### src/rtl/i2c_reg_target.sv
// I2C target with a register-pointer front end, oversampled by clk_i.
// Write: START, addr+W, AddrBytes pointer bytes, then DataBytes-wide words.
// Read:  START, addr+R, words fetched from rd_data_i at the current pointer.
module i2c_reg_target #(
  parameter int unsigned AddrBytes    = 1,
  parameter int unsigned DataBytes    = 2,
  parameter int unsigned RegAddrWidth = 8 * AddrBytes
) (
  input  logic                    clk_i,
  input  logic                    rst_ni,
  input  logic                    enable_i,
  input  logic                    open_drain_i,
  input  logic [6:0]              chip_id_i,
  output logic [RegAddrWidth-1:0] reg_addr_o,
  output logic [8*DataBytes-1:0]  wr_data_o,
  output logic                    wr_en_o,
  input  logic [8*DataBytes-1:0]  rd_data_i,
  output logic                    rd_strobe_o,
  output logic                    busy_o,
  output logic                    done_o,
  input  logic                    sda_i,
  output logic                    sda_o,
  output logic                    sda_oen_o,
  input  logic                    scl_i
);

  localparam int unsigned WordW = 8 * DataBytes;

  typedef enum logic [3:0] {
    StIdle, StAddr, StAddrAck, StPtr, StPtrAck,
    StWdata, StWdataAck, StRdata, StRdataAck, StIgnore
  } state_e;

  // [0],[1] synchronizer stages; [2] previous synchronized value for edge detection
  logic [2:0] scl_q, sda_q;

  state_e                  state_q, state_d;
  logic [3:0]              bit_cnt_q, bit_cnt_d;
  logic [7:0]              byte_cnt_q, byte_cnt_d;
  logic [7:0]              sh_q, sh_d;
  logic                    rw_q, rw_d;
  logic                    ack_q, ack_d;
  logic [RegAddrWidth-1:0] ptr_acc_q, ptr_acc_d;
  logic [WordW-1:0]        wacc_q, wacc_d;
  logic [WordW-1:0]        tx_q, tx_d;
  logic                    drive_q, drive_d;
  logic                    bit_q, bit_d;
  logic [RegAddrWidth-1:0] reg_addr_q, reg_addr_d;
  logic [WordW-1:0]        wr_data_q, wr_data_d;
  logic                    wr_en_q, wr_en_d;
  logic                    rd_strobe_q, rd_strobe_d;
  logic                    busy_q, busy_d;
  logic                    done_q, done_d;
  logic                    inc_q, inc_d;

  logic scl_rise, scl_fall, start_det, stop_det;
  logic [RegAddrWidth-1:0] ptr_next;
  logic [WordW-1:0]        word_next;

  assign scl_rise  = scl_q[1] & ~scl_q[2];
  assign scl_fall  = ~scl_q[1] & scl_q[2];
  assign start_det = scl_q[1] & scl_q[2] & ~sda_q[1] & sda_q[2];
  assign stop_det  = scl_q[1] & scl_q[2] & sda_q[1] & ~sda_q[2];

  assign ptr_next  = RegAddrWidth'({ptr_acc_q, sh_q});
  assign word_next = WordW'({wacc_q, sh_q});

  // Pad synchronizers; reset to the idle-bus level so reset release sees no edge
  always_ff @(posedge clk_i or negedge rst_ni) begin
    if (!rst_ni) begin
      scl_q <= 3'b111;
      sda_q <= 3'b111;
    end else begin
      scl_q <= {scl_q[1:0], scl_i};
      sda_q <= {sda_q[1:0], sda_i};
    end
  end

  // Protocol state and datapath registers
  always_ff @(posedge clk_i or negedge rst_ni) begin
    if (!rst_ni) begin
      state_q     <= StIdle;
      bit_cnt_q   <= '0;
      byte_cnt_q  <= '0;
      sh_q        <= '0;
      rw_q        <= 1'b0;
      ack_q       <= 1'b0;
      ptr_acc_q   <= '0;
      wacc_q      <= '0;
      tx_q        <= '0;
      drive_q     <= 1'b0;
      bit_q       <= 1'b0;
      reg_addr_q  <= '0;
      wr_data_q   <= '0;
      wr_en_q     <= 1'b0;
      rd_strobe_q <= 1'b0;
      busy_q      <= 1'b0;
      done_q      <= 1'b0;
      inc_q       <= 1'b0;
    end else begin
      state_q     <= state_d;
      bit_cnt_q   <= bit_cnt_d;
      byte_cnt_q  <= byte_cnt_d;
      sh_q        <= sh_d;
      rw_q        <= rw_d;
      ack_q       <= ack_d;
      ptr_acc_q   <= ptr_acc_d;
      wacc_q      <= wacc_d;
      tx_q        <= tx_d;
      drive_q     <= drive_d;
      bit_q       <= bit_d;
      reg_addr_q  <= reg_addr_d;
      wr_data_q   <= wr_data_d;
      wr_en_q     <= wr_en_d;
      rd_strobe_q <= rd_strobe_d;
      busy_q      <= busy_d;
      done_q      <= done_d;
      inc_q       <= inc_d;
    end
  end

  // Next-state: bus conditions override bit-level activity in every state
  always_comb begin
    state_d     = state_q;
    bit_cnt_d   = bit_cnt_q;
    byte_cnt_d  = byte_cnt_q;
    sh_d        = sh_q;
    rw_d        = rw_q;
    ack_d       = ack_q;
    ptr_acc_d   = ptr_acc_q;
    wacc_d      = wacc_q;
    tx_d        = tx_q;
    drive_d     = drive_q;
    bit_d       = bit_q;
    reg_addr_d  = inc_q ? reg_addr_q + RegAddrWidth'(1) : reg_addr_q;
    wr_data_d   = wr_data_q;
    wr_en_d     = 1'b0;
    rd_strobe_d = 1'b0;
    busy_d      = busy_q;
    done_d      = 1'b0;
    inc_d       = 1'b0;

    if (!enable_i) begin
      state_d    = StIdle;
      bit_cnt_d  = '0;
      byte_cnt_d = '0;
      drive_d    = 1'b0;
      busy_d     = 1'b0;
    end else if (start_det) begin
      state_d    = StAddr;
      bit_cnt_d  = '0;
      byte_cnt_d = '0;
      drive_d    = 1'b0;
      busy_d     = 1'b0;
    end else if (stop_det) begin
      state_d    = StIdle;
      bit_cnt_d  = '0;
      byte_cnt_d = '0;
      drive_d    = 1'b0;
      done_d     = busy_q;
      busy_d     = 1'b0;
    end else begin
      case (state_q)
        StAddr, StPtr, StWdata: begin
          if (scl_rise) begin
            sh_d      = {sh_q[6:0], sda_q[1]};
            bit_cnt_d = bit_cnt_q + 4'd1;
          end else if (scl_fall && bit_cnt_q == 4'd8) begin
            bit_cnt_d = '0;
            drive_d   = 1'b1;
            bit_d     = 1'b0;
            case (state_q)
              StAddr: begin
                if (sh_q[7:1] == chip_id_i) begin
                  busy_d  = 1'b1;
                  rw_d    = sh_q[0];
                  state_d = StAddrAck;
                end else begin
                  drive_d = 1'b0;
                  state_d = StIgnore;
                end
              end
              StPtr: begin
                ptr_acc_d = ptr_next;
                if (byte_cnt_q == 8'(AddrBytes - 1)) reg_addr_d = ptr_next;
                state_d = StPtrAck;
              end
              default: begin
                wacc_d  = word_next;
                state_d = StWdataAck;
              end
            endcase
          end
        end
        StAddrAck: begin
          if (scl_fall) begin
            byte_cnt_d = '0;
            bit_cnt_d  = '0;
            if (rw_q) begin
              tx_d        = {rd_data_i[WordW-2:0], 1'b0};
              bit_d       = rd_data_i[WordW-1];
              drive_d     = 1'b1;
              rd_strobe_d = 1'b1;
              state_d     = StRdata;
            end else begin
              drive_d = 1'b0;
              state_d = StPtr;
            end
          end
        end
        StPtrAck: begin
          if (scl_fall) begin
            drive_d   = 1'b0;
            bit_cnt_d = '0;
            if (byte_cnt_q == 8'(AddrBytes - 1)) begin
              byte_cnt_d = '0;
              state_d    = StWdata;
            end else begin
              byte_cnt_d = byte_cnt_q + 8'd1;
              state_d    = StPtr;
            end
          end
        end
        StWdataAck: begin
          if (scl_fall) begin
            drive_d   = 1'b0;
            bit_cnt_d = '0;
            state_d   = StWdata;
            if (byte_cnt_q == 8'(DataBytes - 1)) begin
              wr_data_d  = wacc_q;
              wr_en_d    = 1'b1;
              inc_d      = 1'b1;
              byte_cnt_d = '0;
            end else begin
              byte_cnt_d = byte_cnt_q + 8'd1;
            end
          end
        end
        StRdata: begin
          if (scl_rise) begin
            bit_cnt_d = bit_cnt_q + 4'd1;
          end else if (scl_fall) begin
            if (bit_cnt_q == 4'd8) begin
              drive_d   = 1'b0;
              bit_cnt_d = '0;
              state_d   = StRdataAck;
            end else begin
              bit_d   = tx_q[WordW-1];
              tx_d    = {tx_q[WordW-2:0], 1'b0};
              drive_d = 1'b1;
            end
          end
        end
        StRdataAck: begin
          if (scl_rise) begin
            ack_d = sda_q[1];
            // Advance before the slot ends so the next fetch sees the new word
            if (!sda_q[1] && byte_cnt_q == 8'(DataBytes - 1)) begin
              reg_addr_d = reg_addr_q + RegAddrWidth'(1);
            end
          end else if (scl_fall) begin
            bit_cnt_d = '0;
            if (ack_q) begin
              drive_d = 1'b0;
              state_d = StIgnore;
            end else if (byte_cnt_q == 8'(DataBytes - 1)) begin
              byte_cnt_d  = '0;
              tx_d        = {rd_data_i[WordW-2:0], 1'b0};
              bit_d       = rd_data_i[WordW-1];
              drive_d     = 1'b1;
              rd_strobe_d = 1'b1;
              state_d     = StRdata;
            end else begin
              byte_cnt_d = byte_cnt_q + 8'd1;
              bit_d      = tx_q[WordW-1];
              tx_d       = {tx_q[WordW-2:0], 1'b0};
              drive_d    = 1'b1;
              state_d    = StRdata;
            end
          end
        end
        default: ;
      endcase
    end
  end

  assign reg_addr_o  = reg_addr_q;
  assign wr_data_o   = wr_data_q;
  assign wr_en_o     = wr_en_q;
  assign rd_strobe_o = rd_strobe_q;
  assign busy_o      = busy_q;
  assign done_o      = done_q;
  // Open-drain only ever pulls low; push-pull drives the bit value while transmitting
  assign sda_o       = open_drain_i ? 1'b0 : (drive_q & bit_q);
  assign sda_oen_o   = drive_q & (open_drain_i ? ~bit_q : 1'b1);

endmodule
### config.mk
export PLATFORM = asap7
export DESIGN_NAME = i2c_reg_target
export DESIGN_NICKNAME = d
export VERILOG_FILES = /design/src/rtl/i2c_reg_target.sv
export SDC_FILE = /design/constraint.sdc
export NUM_CORES = 1
export LEC_CHECK = 0
export ABC_AREA = 1
export CORE_UTILIZATION = 45
export CORNER = BC
export CTS_BUF_LIST = BUFx8_ASAP7_75t_R
export DETAILED_ROUTE_END_ITERATION = 12
export DONT_BUFFER_PORTS = 1
export SYNTH_ARGS = -nofsm -noshare
export SYNTH_HDL_FRONTEND = slang
export SYNTH_SLANG_ARGS = --single-unit
### constraint.sdc
# times in ps, capacitances in fF
create_clock -name clk_i -period 240 [get_ports clk_i]
set_input_delay 60 -clock clk_i [delete_from_list [all_inputs] [get_ports clk_i]]
set_output_delay 60 -clock clk_i [all_outputs]
set_load 10 [all_outputs]
### asap7_excerpts/config.mk
# Some lines of asap7/config.mk
# The design's config.mk overrides what is set with ?=.
export DONT_USE_CELLS          = *x1p*_ASAP7* *xp*_ASAP7*
export DONT_USE_CELLS          += SDF* ICG*
export MIN_ROUTING_LAYER       ?= M2
export MIN_CLK_ROUTING_LAYER   ?= M4
export MAX_ROUTING_LAYER       ?= M7
### asap7_excerpts/tech.lef
# Some lines of asap7/lef/asap7_tech_1x_201209.lef
LAYER M1
  TYPE ROUTING ;
  DIRECTION VERTICAL ;
  PITCH 0.036 ;
  WIDTH 0.018 ;
END M1
LAYER M2
  TYPE ROUTING ;
  DIRECTION HORIZONTAL ;
  WIDTH 0.018 ;
  PITCH 0.045 0.036 ;
END M2
LAYER M3
  TYPE ROUTING ;
  DIRECTION VERTICAL ;
  PITCH 0.036 ;
  WIDTH 0.018 ;
END M3
LAYER M4
  TYPE ROUTING ;
  DIRECTION HORIZONTAL ;
  PITCH 0.048 ;
  WIDTH 0.024 ;
END M4
LAYER M5
  TYPE ROUTING ;
  DIRECTION VERTICAL ;
  PITCH 0.048 ;
  WIDTH 0.024 ;
END M5
LAYER M6
  TYPE ROUTING ;
  DIRECTION HORIZONTAL ;
  PITCH 0.064 ;
  WIDTH 0.032 ;
END M6
LAYER M7
  TYPE ROUTING ;
  DIRECTION VERTICAL ;
  PITCH 0.064 ;
  WIDTH 0.032 ;
  TYPE ROUTING ;
  DIRECTION VERTICAL ;
END M7
# Some lines of asap7/lef/asap7sc7p5t_28_R_1x_220121a.lef
SITE asap7sc7p5t
  CLASS CORE ;
  SIZE 0.054 BY 0.270 ;
END asap7sc7p5t
### asap7_excerpts/setRC.tcl
# Some lines of asap7/setRC.tcl
# Resistance in kohm and capacitance in fF, per um of wire. Final timing uses extracted values instead.
set_layer_rc -layer M2 -resistance 4.62311E-02 -capacitance 1.84542E-01
set_layer_rc -layer M3 -resistance 3.63251E-02 -capacitance 1.53955E-01
set_layer_rc -layer M4 -resistance 2.03083E-02 -capacitance 1.89434E-01
set_layer_rc -layer M5 -resistance 1.93005E-02 -capacitance 1.71593E-01
set_layer_rc -layer M6 -resistance 1.18619E-02 -capacitance 1.76146E-01
set_layer_rc -layer M7 -resistance 1.25311E-02 -capacitance 1.47030E-01
set_wire_rc -signal -resistance 3.23151E-02 -capacitance 1.73323E-01
set_wire_rc -clock -resistance 5.13971E-02 -capacitance 1.44549E-01
### asap7_excerpts/cells.lib
/* Excerpt of the cell library that the flow read, with its values unchanged. It holds, for a
   selection of cell families, the type with the most instances after synthesis of the first run.
   Some cells of the worst setup path after layout of the first run are included. Delay tables are
   given for some arcs of that path, cut to the rows and columns near its slews and loads. The other
   tables are samples, cut to their first index points. All files have the units and conditions of
   the first. Everything else is left out. */
/* asap7/lib/NLDM/asap7sc7p5t_INVBUF_RVT_FF_nldm_220122.lib.gz */
library (asap7sc7p5t_INVBUF_RVT_FF_nldm_211120) {
  delay_model : table_lookup;
  capacitive_load_unit (1,ff);
  leakage_power_unit : "1pW";
  time_unit : "1ps";
  voltage_unit : "1V";
  nom_temperature : 0;
  nom_voltage : 0.77;
  operating_conditions (PVT_0P77V_0C) {
    process : 1;
    temperature : 0;
    voltage : 0.77;
  }
  lu_table_template (delay_template_7x7_x1) {
    variable_1 : input_net_transition;
    variable_2 : total_output_net_capacitance;
  }
  cell (BUFx6f_ASAP7_75t_R) {
    area : 0.1458;
    pin (Y) {
      direction : output;
      function : "A";
      timing () {
        related_pin : "A";
        timing_sense : positive_unate;
        timing_type : combinational;
        cell_rise (delay_template_7x7_x1) {
          index_1 ("10, 20, 40, 80");
          index_2 ("11.52, 23.04");
          values ( \
            "17.3573, 22.7503", \
            "19.9247, 25.3504", \
            "23.5191, 28.9429", \
            "28.2278, 33.6601" \
          );
        }
      }
    }
    pin (A) {
      direction : input;
      capacitance : 1.33316;
    }
  }
  cell (INVx1_ASAP7_75t_R) {
    area : 0.04374;
    leakage_power () {
      value : 32.6162;
    }
    pin (Y) {
      direction : output;
      function : "!A";
    }
    pin (A) {
      direction : input;
      capacitance : 0.683716;
    }
  }
  cell (INVx2_ASAP7_75t_R) {
    area : 0.05832;
    pin (Y) {
      direction : output;
      function : "!A";
      timing () {
        related_pin : "A";
        timing_sense : negative_unate;
        timing_type : combinational;
        cell_fall (delay_template_7x7_x1) {
          index_1 ("10, 20, 40");
          index_2 ("1.44, 2.88");
          values ( \
            "5.5889, 7.70026", \
            "7.02784, 9.84565", \
            "8.81972, 12.6278" \
          );
        }
      }
    }
    pin (A) {
      direction : input;
      capacitance : 1.32045;
    }
  }
}
/* asap7/lib/NLDM/asap7sc7p5t_OA_RVT_FF_nldm_211120.lib.gz */
library (asap7sc7p5t_OA_RVT_FF_nldm_211120) {
  lu_table_template (delay_template_7x7_x1) {
    variable_1 : input_net_transition;
    variable_2 : total_output_net_capacitance;
  }
  power_lut_template (power_template_7x7_x1) {
    variable_1 : input_transition_time;
    variable_2 : total_output_net_capacitance;
  }
  cell (OAI21x1_ASAP7_75t_R) {
    area : 0.11664;
    leakage_power () {
      value : 91.5746;
    }
    pin (Y) {
      direction : output;
      function : "(!A1 * !A2) + (!B)";
      timing () {
        related_pin : "A2";
        timing_sense : negative_unate;
        timing_type : combinational;
        cell_fall (delay_template_7x7_x1) {
          index_1 ("5, 10, 20, 40");
          index_2 ("0.72, 1.44, 2.88");
          values ( \
            "6.1407, 7.62529, 10.5357", \
            "7.03989, 8.62288, 11.5487", \
            "8.36556, 10.1542, 13.3661", \
            "10.1684, 12.3779, 16.1787" \
          );
        }
      }
      internal_power () {
        related_pin : "B";
        when : "(!A1 * A2)";
        rise_power (power_template_7x7_x1) {
          index_1 ("5, 10, 20");
          index_2 ("0.72, 1.44");
          values ( \
            "0.448331, 0.457", \
            "0.437945, 0.443176", \
            "0.438069, 0.442039" \
          );
        }
      }
    }
    pin (A1) {
      direction : input;
      capacitance : 1.23921;
    }
    pin (A2) {
      direction : input;
      capacitance : 1.07892;
    }
    pin (B) {
      direction : input;
      capacitance : 1.37889;
    }
  }
}
/* asap7/lib/NLDM/asap7sc7p5t_SIMPLE_RVT_FF_nldm_211120.lib.gz */
library (asap7sc7p5t_SIMPLE_RVT_FF_nldm_250407) {
  lu_table_template (delay_template_7x7) {
    variable_1 : input_net_transition;
    variable_2 : total_output_net_capacitance;
  }
  cell (NAND2x2_ASAP7_75t_R) {
    area : 0.1458;
    pin (Y) {
      direction : output;
      function : "(!A) + (!B)";
      timing () {
        related_pin : "A";
        timing_sense : negative_unate;
        timing_type : combinational;
        cell_rise (delay_template_7x7) {
          index_1 ("20, 40");
          index_2 ("1.44, 2.88");
          values ( \
            "12.2252, 14.6549", \
            "16.3774, 19.5022" \
          );
        }
      }
    }
    pin (A) {
      direction : input;
      capacitance : 2.09909;
    }
    pin (B) {
      direction : input;
      capacitance : 2.22176;
    }
  }
  cell (NOR2x1_ASAP7_75t_R) {
    area : 0.08748;
    cell_leakage_power : 45.8729;
    leakage_power () {
      value : 45.8729;
    }
    pin (Y) {
      direction : output;
      function : "(!A * !B)";
    }
    pin (A) {
      direction : input;
      capacitance : 1.08944;
    }
    pin (B) {
      direction : input;
      capacitance : 1.10419;
    }
  }
  cell (NOR2x2_ASAP7_75t_R) {
    area : 0.1458;
    pin (Y) {
      direction : output;
      function : "(!A * !B)";
      timing () {
        related_pin : "A";
        timing_sense : negative_unate;
        timing_type : combinational;
        cell_fall (delay_template_7x7) {
          index_1 ("20, 40");
          index_2 ("2.88, 5.76, 11.52");
          values ( \
            "13.02, 16.8879, 23.7455", \
            "16.8085, 21.8272, 29.9906" \
          );
        }
      }
    }
    pin (A) {
      direction : input;
      capacitance : 2.10831;
    }
    pin (B) {
      direction : input;
      capacitance : 2.22658;
    }
  }
}
/* asap7/lib/NLDM/asap7sc7p5t_SEQ_RVT_FF_nldm_220123.lib */
library (asap7sc7p5t_SEQ_RVT_FF_nldm_220123) {
  lu_table_template (delay_template_7x7) {
    variable_1 : input_net_transition;
    variable_2 : total_output_net_capacitance;
  }
  power_lut_template (passive_power_template_7x1) {
    variable_1 : input_transition_time;
  }
  cell (DFFASRHQNx1_ASAP7_75t_R) {
    area : 0.37908;
    leakage_power () {
      value : 190.671;
    }
    pin (QN) {
      direction : output;
      function : "IQN";
      timing () {
        related_pin : "CLK";
        timing_sense : non_unate;
        timing_type : rising_edge;
        cell_rise (delay_template_7x7) {
          index_1 ("5, 10, 20");
          index_2 ("1.44, 2.88");
          values ( \
            "40.4758, 46.3054", \
            "42.001, 47.8334", \
            "44.7092, 50.5411" \
          );
        }
      }
    }
    pin (CLK) {
      direction : input;
      capacitance : 0.503152;
      internal_power () {
        when : "(!D * !RESETN * !SETN * !QN)";
        rise_power (passive_power_template_7x1) {
          index_1 ("5, 10");
          values ( \
            "0.3345, 0.32966" \
          );
        }
      }
    }
    pin (D) {
      direction : input;
      capacitance : 0.623429;
    }
    pin (RESETN) {
      direction : input;
      capacitance : 0.802909;
    }
    pin (SETN) {
      direction : input;
      capacitance : 1.16446;
    }
    ff (IQN,IQNN) {
      clear : "!SETN";
      clocked_on : "CLK";
      next_state : "!D";
      preset : "!RESETN";
    }
  }
}
======== Yosys cells after proc, flatten, opt, wreduce, memory -nomap -nowiden ========
Index checks and enable logic that the tools add are counted.
word-level totals
  register bits ........................... 94
  logic and storage cells ................. 225
operators by class
  multiplexer cells ....................... 119
  add/sub/neg operators ................... 3
  bitwise logic cells ..................... 18
  equal/unequal tests ..................... 45
  reduce and logical (&&, ||, !) cells .... 22
operators by type and width
  kind                                                                    count
  8-bit two-way mux                                                       21
  16-bit two-way mux                                                      9
  4-bit two-way mux                                                       25
  5-bit != test (second input constant)                                   11
  1-bit two-way mux                                                       53
  16-bit case mux with 3 select lines                                     1
  8-bit case mux with 4 select lines                                      1
  4-bit case mux with 6 select lines                                      1
  2-bit != test (second input constant)                                   10
  5-bit AND reduction                                                     4
  6-bit != test (second input constant)                                   3
  8-bit by 1-bit adder with 8-bit output (second input constant)          2
  4-bit by 3-bit equality test with 1-bit output (second input constant)  4
  4-bit by 1-bit != test with 1-bit output (second input constant)        4
  4-bit case mux with 4 select lines                                      1
  8-bit case mux with 2 select lines                                      1
  14-bit AND reduction                                                    1
  7-bit AND reduction                                                     2
  12-bit AND reduction                                                    1
  11-bit AND reduction                                                    1
  1-bit bitwise AND                                                       9
  9-bit by 1-bit != test with 1-bit output (second input constant)        1
  1-bit inverter                                                          9
  9-bit AND reduction                                                     1
  other kinds (25)                                                        31

======== Logic depth before layout (Yosys ltp) ========
Gate-level depths: netlist of the first run.
  word-level depth ........................ 10
  gate-level depth with buffers ........... 12
  depth with buffers taken out ............ 10

======== Least setup slack after synthesis of the first run ========
Ideal clock, no wire load.
  kind .................................... register to register
  start ................................... register byte_cnt_q[0]
  end ..................................... register wr_data_q[13] (netlist: wr_data_o[13])
  buffers on the path ..................... 2
  required time ........................... 225.2 ps
  cell stages (with the launch flop) ...... 12
  arrival time ............................ 207.1 ps
  library setup time ...................... 14.8 ps
  setup slack ............................. 18.1 ps
  clock period less this slack ............ 221.9 ps
  cell sequence ........................... DFFASRHQNx1 > INVx1 > NAND2x1 > NOR2x1 > NAND2x1 > INVx2 > AND3x1 > BUFx3 > INVx4 > BUFx4f > NOR2x1 > AO21x1
between the ends
  cells in the longest elaborated chain, start to end .. 2
RTL lines
  item                                            RTL line  source
  from (decl)                                     39        logic [7:0] byte_cnt_q, byte_cnt_d;
  from (signal assigned)                          103       byte_cnt_q <= byte_cnt_d;
  8-bit by 1-bit equality test with 1-bit output  229       if (byte_cnt_q == 8'(DataBytes - 1)) begin
  6-bit AND reduction (no source line)            -
  to (signal assigned)                            113       wr_data_q <= wr_data_d;
  to (decl)                                       49        logic [WordW-1:0] wr_data_q, wr_data_d;
Every way passes these cells.
A chain may end at the register's enable or synchronous reset.

======== Worst setup path after layout of the first run ========
  start ................................... register state_q[0]
  end ..................................... register tx_q[2]
between the ends
  cells in the longest elaborated chain, start to end .. 3
  elaborated cells between the ends (all ways) .. 14
  classes of those cells .................. 11 x eq/ne; 1 x mux; 2 x reduce/logical
RTL lines
  item                                                                    RTL line  source
  from (decl)                                                             37        state_e state_q, state_d;
  from (signal assigned)                                                  82        state_q <= StIdle;
  from (signal assigned)                                                  101       state_q <= state_d;
  4-bit by 3-bit equality test with 1-bit output (tied with other cells)  163       case (state_q)
  2-bit != test (no source line) or 3-bit nonzero test (tied branches)    -
  12-bit AND reduction (no source line)                                   -
  to (signal assigned)                                                    109       tx_q <= tx_d;
  to (decl)                                                               45        logic [WordW-1:0] tx_q, tx_d;
Parallel ways exist; a longest one is shown, timed or not.

======== Use of the excerpt's cells after synthesis of the first run ========
instances and area
  library cell      count  area of all instances (µm²)
  INVx1             106    4.636
  DFFASRHQNx1       93     35.254
  OAI21x1           88     10.264
  NOR2x1            86     7.523
  NAND2x2           17     2.479
  NOR2x2            7      1.021
  INVx2             7      0.408
  BUFx6f            4      0.583
  other types (27)  293    30.968
  total             701    93.137

======== Slew, load and delay along the final worst setup path of the first run ========
Loads are pin plus wire capacitance. Wire resistance can move a delay away from a plain table lookup.
start of the path
  kind .................................... register to register
  launch clock arrival .................... 42.6 ps
arc by arc
  library cell  pins       edges         wire delay to the input (ps)  input slew (ps)  load capacitance (fF)  arc delay (ps)
  DFFASRHQNx1   CLK -> QN  rise -> rise  0.0                           15.0             2.53                   47.6
  BUFx3         A -> Y     rise -> rise  0.3                           25.6             6.60                   22.0
  NAND2x2       B -> Y     rise -> fall  0.2                           16.9             4.87                   11.8
  NOR2x2        A -> Y     fall -> rise  0.4                           16.8             9.94                   20.1
  NOR2x2        A -> Y     rise -> fall  1.7                           35.3             4.22                   18.0
  AOI21x1       A2 -> Y    fall -> rise  0.3                           20.9             4.17                   20.1
  INVx2         A -> Y     rise -> fall  0.2                           31.3             2.84                   11.1
  NAND3x2       C -> Y     fall -> rise  0.4                           14.4             3.09                   16.5
  BUFx6f        A -> Y     rise -> rise  0.4                           20.1             12.11                  18.6
  OAI21x1       A2 -> Y    rise -> fall  1.8                           18.1             2.29                   11.7
  NAND2x2       A -> Y     fall -> rise  0.2                           22.7             0.98                   12.0
end of the path
  arrival time ............................ 258.4 ps
  required time ........................... 268.9 ps
  setup slack ............................. 10.6 ps

==> out/results.tsv, run 1 <==
metric	value	unit
Routed WL	1.81	mm
cell taking the most area after synthesis	DFFASRHQNx1	
status	completed	
Remaining Overflow, GRT	0	
Worst slew margin	64.4	%
pwr dens	23800	nW/um^2
area grow syn2layout	13.4	%
CTS Sinks	93	
drt wl/cell	1.93	microns
Post-synth ARST share	100	%
Antenna Nets Post-Route	0	
Initial Util	46.4	%
IR Drop Worst-Case VDD	5.68	mV
Post-Syn Area	93.1	sq um
CP Launch Type	register	
Slew Viols, Final	0	
core area	201	sq um
CTS Buffer Depth	2	
Crit Path Class	register to register	
Final Skew	3.40	ps
Post-Layout Inst Area	106	sq um
placed instance area	101	sq um
dpl hpwl	1.36	mm
Fin. Hold Viols	0	
via count	6190	
Worst Path Arrival	258	ps
Setup crit end kind	register	
top cell type's share of synthesized area	37.9	%
Max Freq	4.36	GHz
Yosys Warn Count	1	
Post-route DRC	0	
htree depth	3	
Max Cap Viol	0	
via/cell ratio	6.61	
RSZ-0062 raised after global routing	false	
CTS tree	built	
First-pass DRT Iterations	3	
Seq/Total Area, Yosys	37.9	%
layout cell share with drive strength beyond 1	18.0	%
worst-skew pair later-pin latency	44	ps
ANT cells	0	
most frequent cell after synthesis	INVx1	
CP Max Fanout	9	
IO Count	59	
vias in the first global route	5848	
Post-synth top cells	INVx1 (106), DFFASRHQNx1 (93), OAI21x1 (88), NOR2x1 (86), NAND2x1 (82)	
Die W	16.4	microns
routability cong.	0.571	
Syn Area/Cell	0.133	sq um
Period minus WS final	229	ps
Core Rows	52	
clock transition at the registers of the reported paths	15	ps
Netlist cell types	35	
CTS Buf Count	9	
Setup TNS Final	0	ps
top cells by area, synth	DFFASRHQNx1 (38%), OAI21x1 (11%), NOR2x1 (8.1%), NAND2x1 (7.7%), INVx1 (5.0%)	
die area	269	sq um
fin crit share	95.6	%
largest net degree at the start of global routing	76	
Critical Path RT	269	ps
Worst Max-Slew Pin Slew	114	ps
Hold Crit Class	input port to register	
global-route wire length before repair	2.93	mm
Final setup viols	0	
Synth Register Bits	93	
Leak	0.0554	uW
Gate Count Post-Synth	701	
Root Buffer Master	BUFx8	
Die H	16.4	microns
Synth Flop Type	DFFASRHQNx1	
Total GRT Usage	8.50	%
nets	856	
Iter 0 DRT Violations	127	
PortBufs	0	
-- flip-flops by register name (all words and copies together) (netlist names) --
signal / count
rw_q: 1
bit_cnt_q: 4
bit_q: 1
scl_q: 3
tx_q: 15
done_o: 1
ptr_next: 8
busy_o: 1
sda_q: 3
reg_addr_o: 8
state_q: 4
wr_data_o: 16
drive_q: 1
inc_q: 1
byte_cnt_q: 8
rd_strobe_o: 1
wacc_q: 16
ack_q: 1
-- cell usage in the layout (no fill, tap or decap), drive strengths merged, types with 2 or more instances in the layout --
cell type,Yosys,routed
CKINVDC,0,4
AO21,52,52
NOR2,93,93
OA21,14,14
TIEHI,1,93
OAI21,88,88
NOR3,7,7
AOI21,27,27
BUF,27,59
NAND2,99,99
XNOR2,6,6
INV,120,123
OAI22,2,2
OR4,4,4
NAND3,28,28
XOR2,10,10
AND3,14,14
AND2,11,11
DFFASRHQN,93,93
-- timing repair --
action | 4_1_cts | 5_1_grt
setup buffers | 4 | 4
endpoints found under the setup margin | 16 | 18
hold buffers | 1 | 0
gates resized for setup | 0 | 1
hold endpoints to repair | 19 | 0
pin swaps | 1 | 0
-- power breakdown --
group	internal, uW	switching [uW]	total, uW
Clock	196	251	446
Sequential	602	94.4	697
Combinational	471	899	1370
Total	1270	1240	2510
-- per-layer routing --
metal | track usage, % | up-vias | wire length (microns) | share of wire [%]
M6 | 0 | 0 | 0 | 0
M1 | - | 2364 | - | -
M4 | 1.77 | 47 | 113 | 6.2
M5 | 2.21 | 0 | 45 | 2.5
M3 | 18.1 | 276 | 943 | 52
M7 | 0 | - | 0 | 0
M2 | 19.3 | 3503 | 708 | 39
-- cell families (layout without fill, tap and decap cells) --
family	Yosys count	after routing	share of synthesized area, %
buffers and inverters	147	186	8.97
AO/OA/AOI/OAI	185	185	21.4
XOR/XNOR	16	16	2.76
flip-flops	93	93	37.9
other	1	93	0.0470
AND/OR/NAND/NOR	259	259	28.9
-- path summary, 6_finish.rpt --
| kind | startpoint | endpoint | slack (ps) | cells after the start |
|---|---|---|---|---|
| min reg2reg | sda_q[0] | sda_q[1] | 30 | 1 |
| max reg2reg | state_q[0] | tx_q[2] | 11 | 10 |
| max in group asynchronous | rst_ni | scl_q[0] | 177 | 0 |
| min | scl_i | scl_q[0] | 4 | 0 |
| min in group asynchronous | rst_ni | wr_data_o[3] | 5 | 0 |
| max | state_q[0] | tx_q[2] | 11 | 10 |
-- area by class of cell --
cell class	count	area (sq um)
repair buffers	50	4.94
clock buffers	9	1.57
fillers	1118	95.3
well taps	104	3.03
tie cells	93	4.07
flip-flops and latches	93	35.3
clock inverters	7	1.59
multi-input cells	460	49.5
inverters	120	5.64
-- stage by stage --
stage,std cells,hold slack (ps),setup WS [ps],total power [uW],util [%]
after detailed placement,911,31.7,-5.55,2040,50.4
final,936,3.68,10.6,2510,52.6
after global placement,911,31.2,-0.462,2030,50.4
after global routing,936,0.398,0.534,2600,52.6
after floorplan,793,30.8,18.1,1910,-
after CTS,932,1.25,2.88,2510,52.3
-- critical path, stage by stage, from the launching register on --
cell and delay (ps):
DFFASRHQNx1 48, BUFx3 22, NAND2x2 12, NOR2x2 20, NOR2x2 18, AOI21x1 20, INVx2 11, NAND3x2 16
BUFx6f 19, OAI21x1 12, NAND2x2 12
No activity file was read; power rests on OpenSTA's default activity.
==> run 2, diff against run 1 <==
Settings changed: CELL_PAD_IN_SITES_DETAIL_PLACEMENT from default to 0, CELL_PAD_IN_SITES_GLOBAL_PLACEMENT from default to 1, MAX_ROUTING_LAYER from default to M5, PLACE_DENSITY_LB_ADDON from default to 0.1.
==> out/results.tsv, run 2 (synthesis results as in run 1) <==
metric	value	unit
area grow syn2layout	13.3	%
CTS Buffer Depth	2	
Remaining Overflow, GRT	0	
Post-route DRC	0	
Root Buffer Master	BUFx8	
Sw Share	49.9	%
Fin. Hold Viols	0	
Leak	0.0554	uW
Initial Util	46.4	%
IO Count	59	
routability cong.	0.643	
worst-skew pair later-pin latency	45	ps
Slew Viols, Final	0	
Layout Utilization	52.5	%
via count	6087	
FF-to-FF setup slack	9	ps
crit-path cells	BUFx6f, INVx4, NOR2x2, NAND2x2, INVx5, OAI21x1, NAND2x2, INVx2, NAND3x2, BUFx3, OAI21x1, NAND2x2	
vias in the first global route	5843	
CTS Buf Count	9	
Die H	16.4	microns
fin crit share	96.3	%
nets	857	
ANT cells	0	
CP Launch Type	register	
largest net degree at the start of global routing	69	
htree depth	3	
setup ws final	8.87	ps
Clock power frac	18.7	%
Period minus WS final	231	ps
Max Cap Viol	0	
Final Skew	3.91	ps
CP Launch Point	state_q[3]	
CTS tree	built	
Most Frequent Cell on Critical Path	NAND2x2	
Iter 0 DRT Violations	124	
Seq pwr share	27.9	%
Core Rows	52	
CP Buf/Inv Count	5	
Setup crit end kind	register	
Total GRT Usage	11.1	%
layout cell share with drive strength beyond 1	18.1	%
final cell count without fillers	937	
Die W	16.4	microns
Worst Path Arrival	263	ps
die area	269	sq um
core area	201	sq um
dpl cells	911	
NetSw	1260	uW
Setup WS pre-CTS	7.00	ps
drt wl/cell	1.94	microns
Worst slew margin	67.5	%
status	completed	
CP Max Fanout	7	
most frequent cells in the layout	INVx1 (106), DFFASRHQNx1 (93), TIEHIx1 (93)	
Max Freq	4.33	GHz
Hold Crit Class	input port to asynchronous set/reset pin	
Worst Max-Slew Pin Slew	104	ps
Critical Path RT	271	ps
Crit Path Class	register to register	
Pint	1260	uW
IR Drop Worst-Case VDD	6.33	mV
clock transition at the registers of the reported paths	16	ps
dpl hpwl	1.37	mm
Comb pwr share	53.4	%
CTS Sinks	93	
Final setup viols	0	
Antenna Nets Post-Route	0	
critical path's slowest cell	DFFASRHQNx1	
Routed WL	1.82	mm
cell family with most CP delay	simple AND/OR/NAND/NOR gates	
pwr dens	23800	nW/um^2
global-route wire length before repair	2.91	mm
reg2reg start	state_q[3]	
PortBufs	0	
First-pass DRT Iterations	3	
commonest non-fill, non-tap cell in the layout	INVx1	
slowest stage delay, CP	43	ps
via/cell ratio	6.50	
[run 2: power groups by stage]
stage | logic (uW) | clock network [uW] | registers, uW
2_1_floorplan | 1220 | 0 | 689
3_3_place_gp | 1300 | 0 | 716
3_5_place_dp | 1310 | 0 | 716
4_1_cts | 1320 | 476 | 704
5_1_grt | 1400 | 494 | 711
6_report | 1340 | 472 | 702
[run 2: repair_timing]
item                       in CTS  in global routing
hold buffers                    3                  0
hold endpoints to repair       28                  0
setup buffers                   0                  7
setup endpoints to repair       0                 21
resized for setup               0                  1
[run 2: through the flow]
| step | TNS (ps) | instance area [sq um] | hold slack, ps | total power (uW) |
|---|---|---|---|---|
| global route | -0.576 | 106 | 4.99 | 2600 |
| finish | 0 | 106 | 3.31 | 2520 |
| global placement | 0 | 101 | 31.3 | 2020 |
| detailed placement | 0 | 101 | 32.2 | 2030 |
| floorplan | 0 | 97.2 | 30.8 | 1910 |
| CTS | 0 | 105 | 3.10 | 2500 |
[run 2: layout make-up]
| class | instances | area, sq um |
|---|---|---|
| Fill cell | 1054 | 95.4 |
| Sequential cell | 93 | 35.3 |
| Multi-Input combinational cell | 460 | 49.5 |
| Clock buffer | 9 | 1.57 |
| Timing Repair Buffer | 51 | 4.71 |
| Inverter | 120 | 5.64 |
| Tie cell | 93 | 4.07 |
| Tap cell | 104 | 3.03 |
| Clock inverter | 7 | 1.74 |
[run 2: per-layer routing]
layer  wire [microns]  part of all wire [%]  vias to the layer above  GRT usage, %
M1                  -                     -                     2366             -
M4                118                   6.5                       46          2.14
M5                 48                   2.6                        0          2.10
M3                929                    51                      249          17.4
M6                  0                     0                        0             -
M2                719                    40                     3426          20.0
M7                  0                     0                        -             -
[run 2: worst paths after layout]
kind | endpoint | cells after the start
worst max-delay path | tx_q[7] | 12
worst min-delay path | wr_data_o[3] | 0
worst max register to register | tx_q[7] | 12
worst min register to register | sda_q[1] | 1
max in group asynchronous | scl_q[0] | 0
min in group clk_i | scl_q[0] | 1
==> run 3, diff against run 2 <==
==> constraint.sdc (replaced) <==
# times in ps, capacitances in fF
create_clock -name clk_i -period 280 [get_ports clk_i]
set_input_delay 84 -clock clk_i [delete_from_list [all_inputs] [get_ports clk_i]]
set_output_delay 84 -clock clk_i [all_outputs]
set_load 10 [all_outputs]
==> out/results.tsv, run 3 (synthesis results as in run 1) <==
metric	value	unit
PortBufs	0	
CTS Sinks	93	
Worst Path Arrival	284	ps
CTS Buf Count	9	
hold-fix buffers at CTS	0	
pwr dens	20400	nW/um^2
Setup crit end kind	register	
commonest non-fill, non-tap cell in the layout	INVx1	
Initial Util	46.4	%
FF-to-FF setup slack	26	ps
layout cell share with drive strength beyond 1	14.6	%
Clock power frac	19.1	%
Hold WS	20.1	ps
Period minus WS final	254	ps
via/cell ratio	6.65	
CTS tree	built	
drt wl/cell	2.00	microns
Setup TNS Final	0	ps
# resized after CTS	0	
Routed WL	1.81	mm
nets	824	
Hold Crit Class	input port to asynchronous set/reset pin	
via count	6016	
CTS Buffer Depth	2	
clock transition at the registers of the reported paths	17	ps
number of fill cells in the layout	1086	
NetSw	1060	uW
routability cong.	0.707	
dpl cells	888	
placed instance area	99.2	sq um
area grow syn2layout	10.4	%
Root Buffer Master	BUFx8	
die area	269	sq um
setup ws final	26.1	ps
Leak	0.0521	uW
Critical Path RT	310	ps
critical path's slowest cell	DFFASRHQNx1	
worst-skew pair later-pin latency	44	ps
Final Skew	4.74	ps
Fin. Hold Viols	0	
Final setup viols	0	
Post-Layout Inst Area	103	sq um
Post-route DRC	0	
Antenna Nets Post-Route	0	
Comb pwr share	51.3	%
Seq pwr share	29.6	%
Total GRT Usage	11.1	%
htree depth	3	
First-pass DRT Iterations	4	
IR Drop Worst-Case VDD	5.22	mV
Remaining Overflow, GRT	0	
Pint	1030	uW
# Post-CTS Setup Buffers	0	
RSZ-0062 raised after global routing	false	
ANT cells	0	
core area	201	sq um
Die H	16.4	microns
Sw Share	50.7	%
CP Max Fanout	16	
Iter 0 DRT Violations	99	
vias in the first global route	5694	
largest net degree at the start of global routing	94	
Core Rows	52	
Setup WS pre-CTS	29.5	ps
Max Freq	3.94	GHz
Most Frequent Cell on Critical Path	NAND2x2	
Crit Path Class	register to register	
Die W	16.4	microns
status	completed	
Max Cap Viol	0	
crit-path cells	BUFx3, NAND2x2, INVx2, NAND2x2, NOR2x1, NOR3x1, NAND3x2, OAI21x1, NAND2x2	
global-route wire length before repair	2.94	mm
Worst slew margin	19.2	%
slowest stage delay, CP	54	ps
most frequent cells in the layout	INVx1 (106), DFFASRHQNx1 (93), TIEHIx1 (93)	
area of the multi-input gates	49.5	sq um
CP Launch Type	register	
register area	35.3	sq um
dpl hpwl	1.38	mm
Slew Viols, Final	0	
final cell count without fillers	904	
IO Count	59	
fin crit share	90.7	%
Worst Max-Slew Pin Slew	259	ps
[run 3: cell types whose count changed in the layout (fill, tap and decap cells not counted), sizes merged]
cell,previous run,this run
BUF,60,27
INV,123,121
CKINVDC,4,6
[run 3: cell type report]
cell class / instances / share of cell area [%]
Timing Repair Buffer: 18 / 1.65
Tap cell: 104 / 2.95
Tie cell: 93 / 3.96
Clock buffer: 9 / 1.53
Multi-Input combinational cell: 460 / 48.1
Sequential cell: 93 / 34.3
Clock inverter: 7 / 2.00
Inverter: 120 / 5.49
[run 3: routing by layer]
metal | routed length (microns) | track usage (%)
M6 | 0 | -
M4 | 108 | 1.89
M5 | 49 | 2.07
M2 | 714 | 19.5
M7 | 0 | -
M3 | 938 | 18.1
[run 3: metrics by stage]
stage / total power [uW] / utilization [%]
finish: 2090 / 51.2
global route: 2170 / 51.2
CTS: 2100 / 51.2
detailed placement: 1700 / 49.4
global placement: 1700 / 49.4
floorplan: 1640 / -
[run 3: worst paths after layout]
path,from,to,depth (start not counted)
max,state_q[0],tx_q[7],9
min,rst_ni,wacc_q[2],0
max reg2reg,state_q[0],tx_q[7],9
min reg2reg,scl_q[0],scl_q[1],1
max in group asynchronous,rst_ni,scl_q[0],0
min in group clk_i,scl_i,scl_q[0],0
[run 3: worst max-delay path: cells and delay by family (launching register included)]
family	cells	cell delay (ps)
buffers and inverters	2	34
AND/OR/NAND/NOR	6	127
flip-flops	1	54
AO/OA/AOI/OAI	1	17
[run 3: power by group through the flow]
stage / Clock [uW] / Sequential, uW / Combinational [uW]
finish: 399 / 620 / 1070
floorplan: 0 / 590 / 1050
CTS: 406 / 622 / 1080
global route: 419 / 627 / 1120
detailed placement: 0 / 632 / 1070
global placement: 0 / 631 / 1070
